===== config.mk =====
export PLATFORM = ihp-sg13g2
export DESIGN_NAME = mwadd_seq_flat
export DESIGN_NICKNAME = d
export VERILOG_FILES = /design/src/rtl/adder_pkg.sv /design/src/rtl/mwadd_seq_if.sv /design/src/rtl/mwadd_seq_add16_slice.sv /design/src/rtl/mwadd_seq.sv /design/src/flat_wrapper.sv
export SDC_FILE = /design/constraint.sdc
export NUM_CORES = 1
export LEC_CHECK = 0
export BUFFER_PORTS_ARGS = -buffer_cell sg13g2_buf_4
export CAP_MARGIN = 0
export CORE_UTILIZATION = 59
export CTS_CLUSTER_SIZE = 5
export DETAILED_ROUTE_END_ITERATION = 16
export HOLD_SLACK_MARGIN = 0.15
export PLACE_DENSITY_LB_ADDON = 0.05
export SYNTH_ARGS = -nofsm -noshare
export SYNTH_HDL_FRONTEND = slang
export SYNTH_SLANG_ARGS = --single-unit

===== constraint.sdc =====
create_clock -name clk -period 4.91 [get_ports clk]
set_clock_uncertainty 0.05 [all_clocks]
set_input_delay 0.491 -clock clk [delete_from_list [all_inputs] [get_ports clk]]
set_output_delay 0.491 -clock clk [all_outputs]
set_load 0.005 [all_outputs]

===== src/rtl/adder_pkg.sv =====
// rtl/adder_pkg.sv - shared chunk width, FSM state and chunk type for the multi-word adder
package adder_pkg;
    localparam int CHUNK = 16;

    typedef enum logic [1:0] {
        IDLE,
        BUSY,
        DONE
    } state_t;

    typedef logic [0:CHUNK-1] chunk_t;
endpackage


===== src/rtl/mwadd_seq_if.sv =====
// rtl/mwadd_seq_if.sv - operand/result handshake bundle for mwadd_seq; sub exists only with MWADD_SUB_EN
interface mwadd_seq_if #(
    parameter int WORDS = 4
);
    localparam int W = 16 * WORDS;

    logic         in_valid;
    logic         in_ready;
    logic [0:W-1] a;
    logic [0:W-1] b;
    logic         cin;
`ifdef MWADD_SUB_EN
    logic         sub;
`endif
    logic         out_valid;
    logic         out_ready;
    logic [0:W-1] sum;
    logic         cout;
    logic         ovf;

    modport slave (
        input  in_valid, a, b, cin,
`ifdef MWADD_SUB_EN
        input  sub,
`endif
        input  out_ready,
        output in_ready, out_valid, sum, cout, ovf
    );

    modport master (
        output in_valid, a, b, cin,
`ifdef MWADD_SUB_EN
        output sub,
`endif
        output out_ready,
        input  in_ready, out_valid, sum, cout, ovf
    );
endinterface


===== src/rtl/mwadd_seq_add16_slice.sv =====
// rtl/mwadd_seq_add16_slice.sv - 16-bit carry-lookahead slice; index 0 is the LSB
module add16_slice
    import adder_pkg::*;
(
    output logic   G,
    output logic   P,
    output chunk_t sum,
    input  logic   cin,
    input  chunk_t a,
    input  chunk_t b
);
    logic gg;
    logic pp;

    // Each bit's carry comes from the group G/P of all lower bits plus cin,
    // never from the previous bit's carry signal.
    always_comb begin
        sum = '0;
        gg  = 1'b0;
        pp  = 1'b1;
        for (int i = 0; i < CHUNK; i++) begin
            sum[i] = (a[i] ^ b[i]) ^ (gg | (pp & cin));
            gg     = (a[i] & b[i]) | ((a[i] ^ b[i]) & gg);
            pp     = pp & (a[i] ^ b[i]);
        end
        G = gg;
        P = pp;
    end
endmodule


===== src/rtl/mwadd_seq.sv =====
// rtl/mwadd_seq.sv - sequential WORDS x 16-bit adder around one lookahead slice; MWADD_SUB_EN adds subtract
module mwadd_seq
    import adder_pkg::*;
#(
    parameter int WORDS = 4
) (
    input  logic        clk,
    input  logic        nrst,
    mwadd_seq_if.slave  bus
);
    localparam int W  = CHUNK * WORDS;
    localparam int KW = $clog2(WORDS);

    state_t         state_q;
    state_t         state_d;
    logic [KW-1:0]  k_q;
    logic [KW+3:0]  base;
    logic [0:W-1]   a_q;
    logic [0:W-1]   b_q;
    logic [0:W-1]   sum_q;
    logic           carry_q;
    logic           cout_q;
    logic           ovf_q;
    logic           sub_in;
    logic           last;
    logic           slice_g;
    logic           slice_p;
    logic           slice_cout;
    chunk_t         slice_sum;

`ifdef MWADD_SUB_EN
    assign sub_in = bus.sub;
`else
    assign sub_in = 1'b0;
`endif

    assign base = {k_q, 4'b0000};
    assign last = (k_q == KW'(WORDS - 1));

    add16_slice u_slice (
        .G   (slice_g),
        .P   (slice_p),
        .sum (slice_sum),
        .cin (carry_q),
        .a   (a_q[base +: CHUNK]),
        .b   (b_q[base +: CHUNK])
    );

    assign slice_cout = slice_g | (slice_p & carry_q);

    always_ff @(posedge clk or negedge nrst) begin
        if (!nrst) state_q <= IDLE;
        else       state_q <= state_d;
    end

    always_comb begin
        state_d = state_q;
        case (state_q)
            IDLE:    if (bus.in_valid)  state_d = BUSY;
            BUSY:    if (last)          state_d = DONE;
            DONE:    if (bus.out_ready) state_d = IDLE;
            default:                    state_d = IDLE;
        endcase
    end

    // Subtraction stores ~B and forces the carry-in so the slice computes A + ~B + 1.
    always_ff @(posedge clk or negedge nrst) begin
        if (!nrst) begin
            a_q     <= '0;
            b_q     <= '0;
            sum_q   <= '0;
            carry_q <= 1'b0;
            cout_q  <= 1'b0;
            ovf_q   <= 1'b0;
            k_q     <= '0;
        end else begin
            case (state_q)
                IDLE: if (bus.in_valid) begin
                    a_q     <= bus.a;
                    b_q     <= sub_in ? ~bus.b : bus.b;
                    carry_q <= sub_in | bus.cin;
                    k_q     <= '0;
                end
                BUSY: begin
                    sum_q[base +: CHUNK] <= slice_sum;
                    carry_q              <= slice_cout;
                    k_q                  <= k_q + KW'(1);
                    if (last) begin
                        cout_q <= slice_cout;
                        // a^b^s at the MSB recovers the carry into bit W-1
                        ovf_q  <= a_q[W-1] ^ b_q[W-1] ^ slice_sum[CHUNK-1] ^ slice_cout;
                    end
                end
                default: ;
            endcase
        end
    end

    assign bus.in_ready  = (state_q == IDLE);
    assign bus.out_valid = (state_q == DONE);
    assign bus.sum       = sum_q;
    assign bus.cout      = cout_q;
    assign bus.ovf       = ovf_q;
endmodule


===== src/flat_wrapper.sv =====
// flat-port wrapper written by rule: the top's interface ports become plain ports
module mwadd_seq_flat import adder_pkg::*;
#(
    parameter int WORDS = 4
)
  (clk, nrst, bus_in_valid, bus_a, bus_b, bus_cin, bus_out_ready, bus_in_ready, bus_out_valid, bus_sum, bus_cout, bus_ovf);
  mwadd_seq_if #(.WORDS(WORDS)) bus_i ();
  input  logic clk;
  input  logic nrst;
  input wire logic [$bits(bus_i.in_valid)-1:0] bus_in_valid;
  input wire logic [$bits(bus_i.a)-1:0] bus_a;
  input wire logic [$bits(bus_i.b)-1:0] bus_b;
  input wire logic [$bits(bus_i.cin)-1:0] bus_cin;
  input wire logic [$bits(bus_i.out_ready)-1:0] bus_out_ready;
  output wire logic [$bits(bus_i.in_ready)-1:0] bus_in_ready;
  output wire logic [$bits(bus_i.out_valid)-1:0] bus_out_valid;
  output wire logic [$bits(bus_i.sum)-1:0] bus_sum;
  output wire logic [$bits(bus_i.cout)-1:0] bus_cout;
  output wire logic [$bits(bus_i.ovf)-1:0] bus_ovf;
  assign bus_i.in_valid = bus_in_valid;
  assign bus_i.a = bus_a;
  assign bus_i.b = bus_b;
  assign bus_i.cin = bus_cin;
  assign bus_i.out_ready = bus_out_ready;
  assign bus_in_ready = bus_i.in_ready;
  assign bus_out_valid = bus_i.out_valid;
  assign bus_sum = bus_i.sum;
  assign bus_cout = bus_i.cout;
  assign bus_ovf = bus_i.ovf;
  mwadd_seq #(.WORDS(WORDS)) u_core (.clk(clk), .nrst(nrst), .bus(bus_i));
endmodule

# Yosys cells after proc, flatten, opt, wreduce, memory -nomap -nowiden
# Cells that the tools add are included.
[word_totals]
mem_bits_rw = 0
word_cells = 164
latch_bits = 0
input_bits = 133
register_bits = 199
romBits = 0
n_memories = 0
[op_classes]
reduce_logical = 6
mul = 0
muxes = 9
add_sub_neg = 2
shift = 4
n_bitwise = 129
magnitude_cmp = 0
div = 0
eq_ne = 6
[op_table]
columns = ["cell", "count"]
rows = [
  ["indexed part select 64 x 7 -> 65 bit", 2],
  ["variable shift 65 x 8 -> 64 bit, first input constant", 1],
  ["indexed part select 65 x 8 -> 64 bit", 1],
  ["bitwise mux 64 bit", 1],
  ["bitwise AND 1 bit", 62],
  ["XOR 1 bit", 35],
  ["OR 1 bit", 31],
  ["2-to-1 mux 2 bit", 4],
  ["negator 7 -> 8 bit", 1],
  ["NOT 6 -> 7 bit", 1],
  ["one-hot mux 2 bit (3 select lines)", 1],
  ["AND reduction 2 bit", 3],
  ["== test 2 bit, second input constant", 2],
  ["inequality test 2 bit, second input constant", 2],
  ["one-hot mux 2 bit (2 select lines)", 1],
  ["AND reduction 3 bit", 1],
  ["adder 2 x 1 -> 2 bit, second input constant", 1],
  ["== test 2 x 1 -> 1 bit, second input constant", 1],
  ["logical NOT 2 bit", 1],
  ["inequality test 2 x 1 -> 1 bit, second input constant", 1],
  ["one-hot mux 1 bit (2 select lines)", 1],
  ["nonzero test 2 bit", 1],
  ["2-to-1 mux 1 bit", 1],
]

# Depth between registers and ports, before layout
[logic_depth]
depth_word = 35
depth_mapped = 14
ltp_nobuf = 12

# Hierarchy
# A second synthesis with hierarchy kept.
[hier_totals]
hier_cells = 645
hier_area_um2 = 17249.3
[by_module_without_submodules]
columns = ["mod", "instances", "seq_area_each_um2", "cells_per_inst", "area_each_um2"]
rows = [
  ["mwadd_seq", 1, 9748.8, 490, 15583.8],
  ["add16_slice", 1, 0.0, 155, 1665.5],
]

# Worst setup path after synthesis
# OpenSTA, ideal clock, no wires.
[synth_timing]
path_type = "register -> register"
startpoint = "register u_core.k_q[0]"
endpoint = "register u_core.sum_q (netlist bit u_core.bus.sum[31])"
slack_ns = 2.778
required_ns = 4.734
path_stages_with_launch = 15
setup_time_ns = 0.126
arrival_time_ns = 1.956
period_less_slack_ns = 2.132
cell_sequence = "dfrbpq_1 buf_16 buf_16 mux4_1 xor2_1 nand4_1 nor4_2 nor2_1 o21ai_1 a22oi_1 a21oi_2 a221oi_1 nor2_2 xor2_1 o21ai_1"
[synth_via]
elab_chain_len = 35
word_cells_on_any_way = 126
[synth_rtl]
columns = ["element", "line", "rtl"]
rows = [
  ["from (decl)", "mwadd_seq.sv:16", "logic [KW-1:0] k_q;"],
  ["from (signal assigned)", "mwadd_seq.sv:87", "k_q <= k_q + KW'(1);"],
  ["NOT 6 -> 7 bit (not written as such) (*)", "mwadd_seq.sv:45, mwadd_seq.sv:46, mwadd_seq.sv:85", ""],
  ["indexed part select 64 x 7 -> 65 bit, on equally long branches", "mwadd_seq.sv:45, mwadd_seq.sv:46", ""],
  ["XOR 1 bit or bitwise AND 1 bit (tied branches)", "mwadd_seq_add16_slice.sv:22, mwadd_seq_add16_slice.sv:23, mwadd_seq_add16_slice.sv:24", ""],
  ["bitwise AND 1 bit", "mwadd_seq_add16_slice.sv:23", "gg = (a[i] & b[i]) | ((a[i] ^ b[i]) & gg);"],
  ["OR 1 bit", "mwadd_seq_add16_slice.sv:23", ""],
  ["bitwise AND 1 bit", "mwadd_seq_add16_slice.sv:23", ""],
  ["OR 1 bit", "mwadd_seq_add16_slice.sv:23", ""],
  ["bitwise AND 1 bit", "mwadd_seq_add16_slice.sv:23", ""],
  ["(+19 left out)", "-", ""],
  ["bitwise AND 1 bit", "mwadd_seq_add16_slice.sv:23", ""],
  ["OR 1 bit", "mwadd_seq_add16_slice.sv:23", ""],
  ["bitwise AND 1 bit", "mwadd_seq_add16_slice.sv:23", ""],
  ["OR 1 bit", "mwadd_seq_add16_slice.sv:23", ""],
  ["OR 1 bit", "mwadd_seq_add16_slice.sv:22", "sum[i] = (a[i] ^ b[i]) ^ (gg | (pp & cin));"],
  ["XOR 1 bit", "mwadd_seq_add16_slice.sv:22", ""],
  ["indexed part select 65 x 8 -> 64 bit", "mwadd_seq.sv:85", "sum_q[base +: CHUNK] <= slice_sum;"],
  ["bitwise mux 64 bit (*)", "mwadd_seq.sv:85", ""],
  ["to (signal, indexed assignment)", "mwadd_seq.sv:85", ""],
  ["to (decl)", "mwadd_seq.sv:20", "logic [0:W-1] sum_q;"],
]
# Every way passes the cells marked *; elsewhere a longest branch is shown, timed or not.
# A chain may end at the register's enable or synchronous reset.

# Worst setup path after layout
[layout_timing]
startpoint = "register u_core.k_q[1]"
endpoint = "register u_core.sum_q (netlist bit u_core.bus.sum[47])"
# Same word-level chain as after synthesis.

==> reports/metrics.yaml <==
status:
  run_status: "finished with violations"
  violations: "max-fanout violations"
synthesis:
  avgSynthCellArea_sq_um: 24.1
  synth_flop_cell: "dfrbpq_1"
  synth_nets: 809
  synth-seq-cells: 199
  synth.area.top_cells: "dfrbpq_1, mux2_1, mux4_1, o21ai_1, nand2_1"
  synth.distinct_cells: 30
  synthTopCellsByCount: "dfrbpq_1, mux2_1, nand2_1, o21ai_1, mux4_1"
  synth_top_area_cell: "dfrbpq_1"
  synth_area_sq_um: 16300
  ys_seq_area_share_pct: 59.7
  yosys.cell_count.top_type: "dfrbpq_1"
  yosysWarnings: 1
  synth_top_area_share_pct: 59.7
  syn_inst: 676
clocking:
  cts.clk_slew.worst_paths_ns: 0.03
  clk_path_buf_depth: 3
  cts_made_buffers: 49
  cts_hold_buf: 0
  postCtsSetupRepairBufs: 0
  htree_levels: 5
  clock_tree.root_cell: "buf_8"
  tritoncts: "done"
  cts_resized: 0
  clk-insertion-delay-late_ns: 0.37
  clock_sinks: 199
sta:
  tightest_slew_ns: 0.347
  hold_viol_final: 0
  slew_viol_final: 0
  hold_ws_ns: 0.234
  rsz0062_at_grt: "no"
  fmax_mhz: 325
  setup_viol: 0
  setup_tns_ns: 0
  slew_headroom_pct: 86.2
  fin_crit_ns: 3.08
  fanout_violations: 1
  finalCritPeriodShare_pct: 62.7
  fin_ws_ns: 1.83
routing:
  vias: 6127
  drt-metal2-wl_mm: 16.6
  routed_wirelength_mm: 32.7
  ant_nets: 0
  dr.pass1.iters: 4
  dr_wl_metal3_mm: 15.5
  wl_per_cell_um: 33.7
  post_drt_via_cell_ratio: 6.31
  drt_iter0_drc: 256
  drc: 0
  metal4_length_um: 522
global_route:
  grt_max_degree: 17
  grtUsageTotal_pct: 10.9
  grt_pass1_vias: 6820
  grt_antenna_before_repair: 0
  grt_pass1_wl_mm: 49.6
  grt_overflow: 0
floorplanning:
  io_pins: 201
  std_cell_rows: 43
  die_x_um: 201
  die_height_um: 201
  core_area_sq_um: 26900
  tap_cells: 0
  die-area_sq_um: 40500
  start_util_pct: 60.6
job:
  maxCapViolCount: 0
place:
  io_buffers: 200
  dpl.hpwl_mm: 26.2
  dpl-instance-area_sq_um: 19400
  preCtsSetupSlack_ns: 1.84
  gp_congestion: 0.573
finish:
  final_area_sq_um: 20900
  drive_gt1_share_pct: 26.1
  area_delta_synth_final_pct: 28.2
  antenna_cells: 0
  fin_nets: 1099
worst_setup_path:
  path_class: "reg -> reg"
  cp_data_required_time_ns: 5.10
  ff2ff_path_depth: 15
  cp.arrival_ns: 3.27
  cp_max_fo: 8
  cp-end-kind: "flop"
  startpoint_type: "flop"
hold_path:
  min_path_type: "reg -> reg"
  holdPathStages: 2
cells by family (layout without fill, tap and decap cells):
kind of cell	Yosys count	in the layout	synth area share [%]
AND/OR/NAND/NOR	141	141	6.89
XOR/XNOR	35	35	3.11
flip-flops	199	199	59.7
AO/OA/AOI/OAI	97	97	5.54
buffers and inverters	42	337	2.66
multiplexers	162	162	22.1
layer usage:
metal   global-route usage, %  part of all wire (%)
Metal5                      0                 0.040
Metal4                 0.0882                   1.6
Metal3                   18.3                    47
Metal2                   25.9                    51
worst max-delay path, cell delays in order (launching register included):
cell,delay [ns]
dfrbpq_1,0.24
buf_2,0.22
buf_1,0.23
buf_1,0.32
mux4_1,0.39
xor2_1,0.17
nand2_1,0.12
nor4_2,0.18
nor2_1,0.07
o21ai_1,0.08
a22oi_1,0.19
a21oi_2,0.16
a221oi_1,0.12
nor2_2,0.11
xor2_1,0.21
o21ai_1,0.10
flip-flops by register name, summed over array words and instances (netlist names):
register,cells
u_core.bus.cout,1
u_core.bus.ovf,1
u_core.bus.sum,64
u_core.state_q,2
u_core.carry_q,1
u_core.k_q,2
u_core.a_q,64
u_core.b_q,64
area by class of cell:
type                    count  area (sq um)
inverters                   3          16.3
flip-flops and latches    199          9750
fillers                  1011          6000
clock inverters             7          38.1
clock buffers              49          1500
repair buffers            278          3470
multi-input cells         435          6130
metrics by stage:
stage | utilization, % | instances
2_1_floorplan | - | 676
3_3_place_gp | 72.0 | 915
3_5_place_dp | 72.0 | 915
4_1_cts | 77.7 | 971
5_1_grt | 77.7 | 971
6_report | 77.7 | 971
final timing paths:
path                                        start                  to  slack [ns]
worst max-delay path                u_core.k_q[1]  u_core.bus.sum[47]        1.83
worst min-delay path            u_core.bus.sum[2]   u_core.bus.sum[2]        0.23
worst max register to register      u_core.k_q[1]  u_core.bus.sum[47]        1.83
worst min register to register  u_core.bus.sum[2]   u_core.bus.sum[2]        0.23
max in group asynchronous                    nrst  u_core.bus.sum[22]        3.25
min in group asynchronous                    nrst      u_core.b_q[44]        0.28
cells in the final DEF, fill, tap and decap left out, drive strengths merged:
cell / Yosys / routed
nand2b: 8 / 8
nor3: 3 / 3
and2: 5 / 5
mux2: 129 / 129
a21o: 2 / 2
nand3: 7 / 7
nor2: 16 / 16
inv: 3 / 10
a221oi: 1 / 1
buf: 39 / 327
dfrbpq: 199 / 199
nor4: 1 / 1
or2: 6 / 6
mux4: 33 / 33
a21oi: 7 / 7
xor2: 21 / 21
o21ai: 84 / 84
nand4: 1 / 1
nand3b: 2 / 2
xnor2: 14 / 14
and4: 1 / 1
nor2b: 5 / 5
nand2: 86 / 86
a22oi: 3 / 3
Power is left out: the tool's default activity adds up to more than one toggle a clock period on the data nets, which glitch-free logic cannot reach.
